**src/rtl/lfsr_stream_gen.sv**
```systemverilog
// Fibonacci LFSR generator with a valid/ready output stream, run-time seed load, zero-state recovery and wrap pulse.
// Optional step counter output enabled by defining LFSR_STEP_COUNT_EN.
module lfsr_stream_gen #(
    parameter int              WIDTH = 16,
    parameter logic [WIDTH-1:0] TAPS = 16'b0000000000101101,
    parameter logic [WIDTH-1:0] SEED = 16'b1010110011100001
) (
    input  logic             clk,
    input  logic             reset,
    input  logic             load,
    input  logic [WIDTH-1:0] load_value,
    input  logic             q_ready,
    output logic             q_valid,
    output logic [WIDTH-1:0] q,
    output logic             bit_out,
    output logic             wrap,
    output logic             lockup
`ifdef LFSR_STEP_COUNT_EN
    ,
    output logic [WIDTH-1:0] step_count
`endif
);

    if (SEED == '0) begin : g_bad_seed
        $error("lfsr_stream_gen: SEED must be non-zero");
    end
    if (WIDTH < 3 || WIDTH > 32) begin : g_bad_width
        $error("lfsr_stream_gen: WIDTH must be within 3..32");
    end

    logic [WIDTH-1:0] state_q, state_d;
    logic [WIDTH-1:0] shift_nxt;
    logic             valid_q, valid_d;
    logic             wrap_q, wrap_d;
    logic             lock_q, lock_d;
    logic             step;
    logic             fb;

    always_comb begin
        step      = valid_q & q_ready;
        fb        = ^(state_q & TAPS);
        shift_nxt = {fb, state_q[WIDTH-1:1]};
        state_d   = state_q;
        valid_d   = 1'b1;
        wrap_d    = 1'b0;
        lock_d    = 1'b0;
        // A load swallows a coincident step: the beat is consumed without advancing.
        if (load) begin
            if (load_value == '0) begin
                state_d = SEED;
                lock_d  = 1'b1;
            end else begin
                state_d = load_value;
            end
        end else if (step) begin
            if (shift_nxt == '0) begin
                state_d = SEED;
                lock_d  = 1'b1;
            end else begin
                state_d = shift_nxt;
                wrap_d  = (shift_nxt == SEED);
            end
        end
    end

    always_ff @(posedge clk) begin
        if (reset) begin
            state_q <= SEED;
            valid_q <= 1'b0;
            wrap_q  <= 1'b0;
            lock_q  <= 1'b0;
        end else begin
            state_q <= state_d;
            valid_q <= valid_d;
            wrap_q  <= wrap_d;
            lock_q  <= lock_d;
        end
    end

    assign q       = state_q;
    assign q_valid = valid_q;
    assign bit_out = state_q[0];
    assign wrap    = wrap_q;
    assign lockup  = lock_q;

`ifdef LFSR_STEP_COUNT_EN
    logic [WIDTH-1:0] cnt_q, cnt_d;

    always_comb begin
        cnt_d = cnt_q;
        if (load || lock_d || wrap_d) begin
            cnt_d = '0;
        end else if (step) begin
            cnt_d = cnt_q + WIDTH'(1);
        end
    end

    always_ff @(posedge clk) begin
        if (reset) begin
            cnt_q <= '0;
        end else begin
            cnt_q <= cnt_d;
        end
    end

    assign step_count = cnt_q;
`endif

endmodule

```
**config.mk**
```make
export PLATFORM = asap7
export DESIGN_NAME = lfsr_stream_gen
export DESIGN_NICKNAME = d
export VERILOG_FILES = /design/src/rtl/lfsr_stream_gen.sv
export SDC_FILE = /design/constraint.sdc
export NUM_CORES = 1
export LEC_CHECK = 0
export ABC_AREA = 0
export BUFFER_PORTS_ARGS = -buffer_cell BUFx2_ASAP7_75t_R
export CELL_PAD_IN_SITES_DETAIL_PLACEMENT = 1
export CELL_PAD_IN_SITES_GLOBAL_PLACEMENT = 1
export CORE_MARGIN = 2
export CORE_UTILIZATION = 43
export CORNER = WC
export DETAILED_ROUTE_END_ITERATION = 8
export PLACE_DENSITY_LB_ADDON = 0.1
export RECOVER_POWER = 100
export SETUP_SLACK_MARGIN = 15.0
export SYNTH_ARGS = -nofsm -noshare
export SYNTH_HDL_FRONTEND = slang
export SYNTH_SLANG_ARGS = --single-unit
```
**constraint.sdc**
```tcl
# times in ps, capacitances in fF
create_clock -name clk -period 620 [get_ports clk]
set_input_delay 124 -clock clk [delete_from_list [all_inputs] [get_ports clk]]
set_output_delay 124 -clock clk [all_outputs]
set_load 1 [all_outputs]
```
Word level (Yosys, flattened, before mapping)
Index checks and enable logic that the tools add are counted.

Equality and inequality tests: 1. Mux-type cells: 9. Bitwise operators: 2. Reduce and logical (&&, ||, !) cells: 5.

Operator list (count): 16-bit two-way mux (4); 16-bit zero test (2); 16-bit == test (second input constant) (1); 16-bit XOR reduction (1); 1-bit two-way mux (5); 4-bit OR reduction (1); 2-bit nonzero test (1); 1-bit bitwise AND (1); 1-bit NOT (1).

Flip-flop bits (word level): 19. Input bits: 20. Output and inout bits: 20. Logic and storage cells: 21.

Logic depth before layout (Yosys ltp)
Gate-level depths: netlist of run 1.

Depth after elaboration: 5. Gate-level depth with buffers: 6. Depth with buffers taken out: 4.

Worst setup path before layout of run 1
Ideal clock, no wire load.

Path type: input to register. Start point: input port load_value[11]. End point: register state_q[15], in the netlist q[15]. Library setup time: 27.9 ps. Arrival: 334.4 ps. Required time: 592.1 ps. Path slack: 257.7 ps. Stages on the path: 4. Path buffers: 0. Cells stage by stage: OR4x1 > OR4x1 > OAI21x1 > OR4x2.

Word-level cells in the longest chain between the ends: 3.

Ends and longest elaborated chain: from (decl) (RTL line 11) `input logic [WIDTH-1:0] load_value,`; 16-bit zero test (RTL line 49) `if (load_value == '0) begin`; 16-bit two-way mux (RTL line 49); 16-bit two-way mux (RTL line 48) `if (load) begin`; to (signal assigned) (RTL line 73) `state_q <= state_d;`; to (decl) (RTL line 31) `logic [WIDTH-1:0] state_q, state_d;`.

Every way passes these cells. A chain may end at the register's enable or synchronous reset.

Worst setup path after layout of run 1
Start point: register valid_q, in the netlist q_valid. End point: output port q_valid.

RTL lines: from (decl) (RTL line 33) `logic valid_q, valid_d;`; from (signal assigned) (RTL line 74) `valid_q <= valid_d;`; to (decl) (RTL line 13) `output logic q_valid,`.

No word-level cell between the ends.

==> results of run 1 <==
[power by group through the flow]
stage	Clock, W	Combinational, W	Sequential (W)
detailed placement	0	0.0000198	0.0000331
global route	0.0000147	0.0000207	0.0000321
global placement	0	0.0000196	0.0000331
CTS	0.0000140	0.0000199	0.0000320
floorplan	0	0.0000150	0.0000326
finish	0.0000140	0.0000196	0.0000319
[registers in the layout (all words and copies together) (netlist names)]
register  count
lockup        1
wrap          1
q            16
q_valid       1
[per-stage QoR]
| step | hold WS [ps] | instances | setup WS [ps] | power (W) | util |
|---|---|---|---|---|---|
| floorplan | 110 | 144 | 258 | 0.0000475 | - |
| global placement | 116 | 221 | 191 | 0.0000527 | 0.540 |
| detailed placement | 119 | 221 | 185 | 0.0000529 | 0.540 |
| CTS | 99.5 | 225 | 198 | 0.0000659 | 0.548 |
| global route | 100 | 225 | 108 | 0.0000675 | 0.546 |
| finish | 100 | 225 | 126 | 0.0000655 | 0.546 |
[Yosys cell counts, types with 2 or more instances]
cell type   n  area share
OA21x2      9       0.052
INVx1      21       0.052
AO31x2      7       0.092
BUFx2       5       0.021
AND4x1      5       0.029
OR4x1       6       0.035
OA211x2     9       0.059
OR3x1       7       0.035
INVx4       2      0.0099
OR3x2       7       0.040
AO21x1     16       0.079
AND2x2     16       0.079
XNOR2x1     2       0.020
DFFHQNx1   19        0.31
AND4x2      2       0.013
[layout make-up]
class,count,area (sq um)
clock buffers,4,0.292
fillers,308,17.8
inverters,23,1.05
multi-input cells,94,10.4
flip-flops and latches,19,5.54
well taps,46,1.34
repair buffers,39,2.84
[worst max path at each step]
stage / to / cells past startpoint / slack (ps)
after floorplan: q[15] / 4 / 258
after global placement: lockup / 5 / 191
after detailed placement: lockup / 5 / 185
after CTS: q_valid / 2 / 198
after global routing: q_valid / 2 / 108
final: q_valid / 2 / 126
[cells by family after synthesis]
logic type             Yosys count
AND/OR/NAND/NOR                 48
AO/OA/AOI/OAI                   42
XOR/XNOR                         4
buffers and inverters           31
flip-flops                      19
[per-layer routing]
layer | vias to the layer above | global-route usage | share of wire
M7 | - | 0 | 0
M6 | 0 | 0 | 0
M5 | 0 | 0.0192 | 0.053
M4 | 21 | 0.0286 | 0.10
M3 | 86 | 0.106 | 0.47
M2 | 729 | 0.104 | 0.38
M1 | 570 | - | -
[worst max-delay path, delay by kind of cell (launching register included)]
kind	cells	cell delay (ps)
buffers and inverters	2	179
DFF	1	123
==> qor.yml, run 1 <==
status: "finished clean"
worstSetupStartpoint: "q_valid"
r2r_cells: 4
fin_crit_sh: 0.797
wl_m4_microns: 48
ys_ff_latch: 19
finalSetupTns_ps: 0
worst_setup_path_start_kind: "flop"
p_clk_frac: 0.213
dp_hpwl_microns: 396
power.share.combinational: 0.300
grt_max_degree: 20
syn2layout_area_growth_pct: 20.8
r2r_setup_slack_ps: 146
design_area_sq_um: 21.4
rows: 23
final_cell_mix: "43 x BUFx2, 22 x INVx1, 19 x DFFHQNx1"
worst_clock_skew_ps: 6.07
min-delay-start: "reset"
critical-path-max-stage-delay_ps: 123
drt_iter0_drc: 40
cts_made_buffers: 3
grt_pass1_wl_microns: 747
die_x_microns: 10.4
synthFlopType: "DFFHQNx1"
grt_pass1_vias: 1445
ir_drop_uv: 838
fmax_mhz: 2020
avgSynthCellArea_sq_um: 0.123
die-area_sq_um: 109
vias: 1406
wirelength_microns: 474
intPower_w: 0.0000461
gp_congestion: 0.523
netlist_instances: 144
clock-root-buffer: "BUFx2"
m3_length_microns: 222
critPathKind: "reg -> out"
hold_viol: 0
timing.rr.start: "q_valid"
cap_viol_max_count: 0
routedWlPerCell_microns: 2.11
synth_comb_area_leader: "compound AO/OA/AOI/OAI gates"
critPathArrivalTime_ps: 370
yosys_warnings: 1
cts_setup_buffers: 0
htreeDepth: 1
synth_xor_area_frac: 0.0387
power.density_nw_per_um2: 3060
die_height_microns: 10.4
seqPwrFrac: 0.487
syn_area_sq_um: 17.7
ios: 40
drive_gt1_frac: 0.525
required_ps: 496
synth_nets: 164
drcViolationCount: 0
final_max_slew_viol_count: 0
maxSlewHeadroom: 0.383
nets: 200
start_util: 0.452
worstMarginPinSlew_ps: 198
path_max_fanout: 19
synthSimpleGateAreaFrac: 0.258
port_buffers: 39
mostFrequentLayoutCell: "BUFx2"
firstDrtPassIters: 2
leakage_nw: 239
vias_per_cell: 6.25
synthAdderAreaFrac: 0
diodes: 0
post-route-min-period_ps: 494
clockBufferDepth: 2
core_area_sq_um: 39.2
p_sw_w: 0.0000192
drtAntennaViolNets: 0
holdBufCountCts: 0
cp-end-kind: "output port"
clock_latency_ps: 68
cts.sinks: 19
crit_slowest_cell: "DFFHQNx1"
m2_length_microns: 178
synth_compound_area_frac: 0.289
groute.usage.overall: 0.0531
hold_path_end: "q_valid"
cts_tree: "done"
hp-class: "in -> reg"
p_sw_frac: 0.293
ctsResizeCount: 0
hold_path_depth: 2
synth_seq_area_share: 0.313
rsz0062_at_grt: "false"
placed_area_sq_um: 21.2
synthArstFlopShare: 0
overflow: 0
synthDistinctLibCells: 26
path_cells: "INVx1 > BUFx2"
clk_pin_slew_ps: 53
setup_viol: 0
r2r-end: "lockup"
Power figures use the tool's default switching activity.
==> run 2: changes to the inputs <==
--- a/config.mk
+++ b/config.mk
@@ -5,12 +5,12 @@
 export SDC_FILE = /design/constraint.sdc
 export NUM_CORES = 1
 export LEC_CHECK = 0
-export ABC_AREA = 0
+export ABC_AREA = 1
 export BUFFER_PORTS_ARGS = -buffer_cell BUFx2_ASAP7_75t_R
 export CELL_PAD_IN_SITES_DETAIL_PLACEMENT = 1
 export CELL_PAD_IN_SITES_GLOBAL_PLACEMENT = 1
 export CORE_MARGIN = 2
-export CORE_UTILIZATION = 43
+export CORE_UTILIZATION = 36
 export CORNER = WC
 export DETAILED_ROUTE_END_ITERATION = 8
 export PLACE_DENSITY_LB_ADDON = 0.1
==> constraint.sdc (replaced) <==
# times in ps, capacitances in fF
create_clock -name clk -period 450 [get_ports clk]
set_input_delay 90 -clock clk [delete_from_list [all_inputs] [get_ports clk]]
set_output_delay 90 -clock clk [all_outputs]
set_load 1 [all_outputs]
==> qor.yml, run 2 <==
ys_top_cells_by_count: "28 x INVx1, 24 x NAND2x1, 19 x DFFHQNx1"  # was 21 x INVx1, 19 x DFFHQNx1, 16 x AND2x2, 16 x AO21x1
synthTopCellsByArea: "DFFHQNx1 29%, NAND2x1 11%, OA21x2 8.6%, NAND3x1 7.6%, INVx1 6.4%"  # was DFFHQNx1 31%, AO31x2 9.2%, AND2x2 7.9%, AO21x1 7.9%, OA211x2 5.9%
largest_reg_flops: 16  # unchanged
hold_path_end: "lockup"  # was q_valid
yosys_warnings: 1  # unchanged
ios: 40  # unchanged
core_area_sq_um: 50.4  # was 39.2 sq um
die_x_microns: 11.3  # was 10.4 microns
holdBufCountCts: 0  # unchanged
drtAntennaViolNets: 0  # unchanged
finalSetupTns_ps: 0  # unchanged
maxSlewHeadroom: 0.473  # was 0.383
design_area_sq_um: 23.0  # was 21.4 sq um
gp_congestion: 0.530  # was 0.523
busiest_layer: "M3"  # unchanged
post-route-min-period_ps: 385
diodes: 0  # unchanged
cts_made_buffers: 3  # unchanged
grtUsagem4: 0.0199  # was 0.0286
fin_cells: 251  # was 225
drive_gt1_frac: 0.397  # was 0.525
synth_nets: 181  # was 164
synth_seq_area_share: 0.292  # was 0.313
cp-end-kind: "flop"  # was output port
yosys.cell_count.top_type: "INVx1"  # unchanged
routedWlPerCell_microns: 1.87  # was 2.11 microns
fin_crit_sh: 0.855
syn2layout_area_growth_pct: 21.1  # was 20.8%
fillerInstances: 373  # was 308
setup_viol: 0  # unchanged
m3_usage: 0.0972  # was 0.106
avgSynthCellArea_sq_um: 0.118  # was 0.123 sq um
mostFrequentLayoutCell: "BUFx2"  # unchanged
critPathArrivalTime_ps: 431  # was 370 ps
rows: 26  # was 23
die-area_sq_um: 127  # was 109 sq um
clockBufferDepth: 2  # unchanged
worst_clock_skew_ps: 5.54  # was 6.07 ps
path_max_fanout: 9  # was 19
r2r_setup_slack_ps: 65  # was 146 ps
drt_iter0_drc: 5  # was 40
rsz0062_at_grt: "false"  # unchanged
overflow: 0  # unchanged
holdWs_ps: 46.2  # was 100 ps
placed_area_sq_um: 22.8  # was 21.2 sq um
required_ps: 496  # about the same
grt_pass1_vias: 1464  # was 1,445
cts.sinks: 19  # unchanged
timing.rr.start: "q_valid"  # unchanged
hold_path_depth: 2  # unchanged
clock-root-buffer: "BUFx2"  # unchanged
drcViolationCount: 0  # unchanged
synthDistinctLibCells: 28  # was 26
hp-class: "in -> reg"  # unchanged
min-delay-start: "reset"  # unchanged
p_total_w: 0.0000900  # was 0.0000655 W
htreeDepth: 1  # unchanged
synth_area_leader_cell: "DFFHQNx1"  # unchanged
syn_area_sq_um: 19.0  # was 17.7 sq um
dp.cells: 247  # was 221
cts_tree: "done"  # unchanged
grt_max_degree: 17  # was 20
cts_setup_buffers: 0  # unchanged
final_max_slew_viol_count: 0  # unchanged
hold_viol: 0  # unchanged
firstDrtPassIters: 2  # unchanged
cap_viol_max_count: 0  # unchanged
synth_top_area_frac: 0.292  # was 0.313
synthArstFlopShare: 0  # unchanged
synthFlopType: "DFFHQNx1"  # unchanged
nets: 220  # was 200
port_buffers: 39  # unchanged
worstMarginPinSlew_ps: 169  # was 198 ps
die_height_microns: 11.3  # was 10.4 microns
groute.usage.overall: 0.0465  # was 0.0531
status: "finished clean"  # unchanged
clock_latency_ps: 68  # about the same
netlist_instances: 161  # was 144
fmax_mhz: 2600
grt_pass1_wl_microns: 731  # was 747 microns
r2r_cells: 6  # was 4
power.density_nw_per_um2: 3910  # was 3060 nW/um^2
r2r-end: "q[13]"  # was lockup
ys_ff_latch: 19  # unchanged
vias_per_cell: 5.56  # was 6.25
vias: 1396  # was 1,406
wirelength_microns: 469  # was 474 microns
grt_util_m2: 0.0911  # was 0.104
leakage_nw: 237  # was 239 nW
ir_drop_uv: 998  # was 838 uV
final_cell_mix: "46 x BUFx2, 29 x INVx1, 24 x NAND2x1"  # was 43 x BUFx2, 22 x INVx1, 19 x DFFHQNx1
start_util: 0.377  # was 0.452
ctsResizeCount: 0  # unchanged
clk_pin_slew_ps: 55  # was 53 ps
dp_hpwl_microns: 397  # was 396 microns
critPathKind: "reg -> reg"  # was reg -> out
worst_setup_path_start_kind: "flop"  # unchanged
==> run 2: logic make-up (layout without fill, tap and decap cells) <==
kind of cell,count (synthesis),in the layout,share of synthesized area
buf+inv,40,78,0.122
compound gates,30,30,0.179
xor+xnor,3,3,0.0253
simple gates,69,69,0.382
flops,19,19,0.292
==> run 2: layout make-up <==
class	count	area, sq um	share of cell area
tap	52	1.52	0.0659
clock buffer	4	0.292	0.0127
timing repair buffer	42	3.06	0.133
sequential	19	5.54	0.241
inverter	32	1.52	0.0659
multi-input combinational	102	11.1	0.482
==> run 2: metal layers <==
layer | up-vias | routed length, microns
M7 | - | 0
M6 | 0 | 0
M5 | 0 | 26
M4 | 27 | 33
M3 | 58 | 235
M2 | 731 | 173
M1 | 580 | -
==> run 2: power breakdown <==
part | leakage (nW) | switching [W] | internal [W]
logic | 176 | 0.0000133 | 0.0000128
clock network | 3.77 | 0.0000127 | 0.00000706
registers | 56.8 | 0.00000225 | 0.0000417
total | 237 | 0.0000282 | 0.0000615
==> run 2: worst max-delay path, stage by stage, from the launching register on <==
cell	delay, ps
DFFHQNx1	102
INVx3	17
AND3x1	95
INVx4	23
NOR2x1	40
NAND3x2	48
NAND3x1	32
==> run 2: how the worst max path moves through the flow <==
stage / depth (start not counted) / slack [ps] / to / from
4_1_cts: 6 / 77 / q[0] / q_valid
5_1_grt: 6 / 50 / q[7] / q_valid
3_3_place_gp: 7 / 48 / q[0] / load
2_1_floorplan: 7 / 146 / q[11] / q_valid
3_5_place_dp: 7 / 41 / q[0] / load
6_report: 6 / 65 / q[13] / q_valid
==> run 2: through the flow <==
| step | utilization | setup slack [ps] |
|---|---|---|
| finish | 0.456 | 65.4 |
| global route | 0.456 | 50.3 |
| CTS | 0.458 | 77.1 |
| detailed placement | 0.452 | 41.0 |
| global placement | 0.452 | 48.2 |
| floorplan | - | 146 |
==> run 3: changes to the inputs <==
--- a/config.mk
+++ b/config.mk
@@ -5,7 +5,7 @@
 export SDC_FILE = /design/constraint.sdc
 export NUM_CORES = 1
 export LEC_CHECK = 0
-export ABC_AREA = 1
+export ABC_AREA = 0
 export BUFFER_PORTS_ARGS = -buffer_cell BUFx2_ASAP7_75t_R
 export CELL_PAD_IN_SITES_DETAIL_PLACEMENT = 1
 export CELL_PAD_IN_SITES_GLOBAL_PLACEMENT = 1
==> qor.yml, run 3 (same netlist as run 1, synthesis figures left out) <==
status: "finished clean"  # unchanged
ir_drop_uv: 1110  # was 998 uV
ios: 40  # unchanged
drcViolationCount: 0  # unchanged
grt_pass1_vias: 1472  # was 1,464
power.share.combinational: 0.285  # was 0.291
vias: 1486  # was 1,396
worst_setup_path_start_kind: "flop"  # unchanged
drtAntennaViolNets: 0  # unchanged
final_max_slew_viol_count: 0  # unchanged
clk_pin_slew_ps: 57  # was 55 ps
clock_latency_ps: 71  # was 68 ps
m3_length_microns: 229  # was 235 microns
diodes: 0  # unchanged
power.density_nw_per_um2: 4430  # was 3910 nW/um^2
holdWs_ps: 74.6  # was 46.2 ps
grt_max_degree: 20  # was 17
routedWlPerCell_microns: 2.18  # was 1.87 microns
fillerInstances: 331  # was 373
p_clk_frac: 0.265  # was 0.220
die_x_microns: 11.0  # was 11.3 microns
drive_gt1_frac: 0.546  # was 0.397
rows: 25  # was 26
wirelength_microns: 508  # was 469 microns
critPathArrivalTime_ps: 343  # was 431 ps
seqPwrFrac: 0.450  # was 0.489
hp-class: "in -> reg"  # unchanged
port_buffers: 39  # unchanged
overflow: 0  # unchanged
drt_iter0_drc: 45  # was 5
cts_tree: "done"  # unchanged
setup_slack_ps: 17.5  # was 65.4 ps
final_cell_mix: "46 x BUFx2, 21 x INVx1, 19 x DFFHQNx1"  # was 46 x BUFx2, 29 x INVx1, 24 x NAND2x1
grt_pass1_wl_microns: 764  # was 731 microns
die-area_sq_um: 121  # was 127 sq um
mostFrequentLayoutCell: "BUFx2"  # unchanged
setup_viol: 0  # unchanged
fin_crit_sh: 0.961  # was 0.855
cap_viol_max_count: 0  # unchanged
multiInputGateArea_sq_um: 10.4  # was 11.1 sq um
clock-root-buffer: "BUFx2"  # unchanged
nets: 204  # was 220
leakage_nw: 248  # was 237 nW
syn2layout_area_growth_pct: 24.2  # was 21.1%
cp-end-kind: "output port"  # was flop
hold_viol: 0  # unchanged
intPower_w: 0.0000694  # was 0.0000615 W
start_util: 0.380  # was 0.377
post-route-util: 0.472  # was 0.456
worstMarginPinSlew_ps: 110  # was 169 ps
groute.usage.overall: 0.0493  # was 0.0465
vias_per_cell: 6.38  # was 5.56
critPathKind: "reg -> out"  # was reg -> reg
largest_reg_flops: 16  # unchanged
p_total_w: 0.0000975  # was 0.0000900 W
rsz0062_at_grt: "false"  # unchanged
post-route-min-period_ps: 433  # was 385 ps
wl_m4_microns: 61  # was 33 microns
cts.sinks: 19  # unchanged
fmax_mhz: 2310  # was 2600 MHz
worst_clock_skew_ps: 7.19  # was 5.54 ps
gp_congestion: 0.534  # was 0.530
dpl_worst_slack_ps: 61.7  # was 41.0 ps
finalSetupTns_ps: 0  # unchanged
p_sw_frac: 0.285  # was 0.314
path_max_fanout: 11  # was 9
required_ps: 360  # was 496 ps
m2_length_microns: 195  # was 173 microns
dp_hpwl_microns: 420  # was 397 microns
cts_made_buffers: 3  # unchanged
htreeDepth: 1  # unchanged
clockBufferDepth: 2  # unchanged
firstDrtPassIters: 4  # was 2
p_sw_w: 0.0000278  # was 0.0000282 W
core_area_sq_um: 46.7  # was 50.4 sq um
holdBufCountCts: 0  # unchanged
die_height_microns: 11.0  # was 11.3 microns
maxSlewHeadroom: 0.655  # was 0.473
register_area_sq_um: 5.54  # unchanged
[run 3: layer usage]
metal	global-route usage	vias to the layer above	part of all wire
M7	0	-	0
M6	0	0	0
M5	0.0168	0	0.041
M4	0.0303	21	0.12
M3	0.0935	93	0.45
M2	0.100	794	0.38
M1	-	578	-
[run 3: final cells by class]
| type | instances | area share |
|---|---|---|
| clock buffer | 4 | 0.0192 |
| inverter | 23 | 0.0497 |
| multi-input combinational | 94 | 0.471 |
| sequential | 19 | 0.252 |
| tap | 50 | 0.0662 |
| timing repair buffer | 43 | 0.142 |
[run 3: worst max-delay path, stage by stage (launching register included)]
cell	delay (ps)
DFFHQNx1	129
INVx4	38
BUFx2	60
BUFx2	43
[run 3: final timing paths]
path | cells after the start | slack [ps] | end | start
setup / recovery | 3 | 17 | q_valid | q_valid
hold / removal | 3 | 75 | q[3] | load_value[3]
setup reg to reg | 4 | 73 | lockup | q_valid
hold reg to reg | 2 | 119 | wrap | q[10]
[run 3: timing repair]
item                       CTS  global route
setup endpoints to repair    0             1
setup buffers                0             1
resized for setup            0             1
[run 3: power groups by stage]
stage | Sequential (W) | Clock, W | Combinational, W
6_report | 0.0000439 | 0.0000258 | 0.0000278
5_1_grt | 0.0000442 | 0.0000272 | 0.0000291
4_1_cts | 0.0000440 | 0.0000259 | 0.0000278
3_5_place_dp | 0.0000456 | 0 | 0.0000277
3_3_place_gp | 0.0000455 | 0 | 0.0000275
2_1_floorplan | 0.0000449 | 0 | 0.0000206
[run 3: metrics by stage]
step	std cells	area [sq um]
floorplan	144	17.7
global placement	228	21.5
detailed placement	228	21.5
CTS	232	22.0
global route	233	22.0
finish	233	22.0
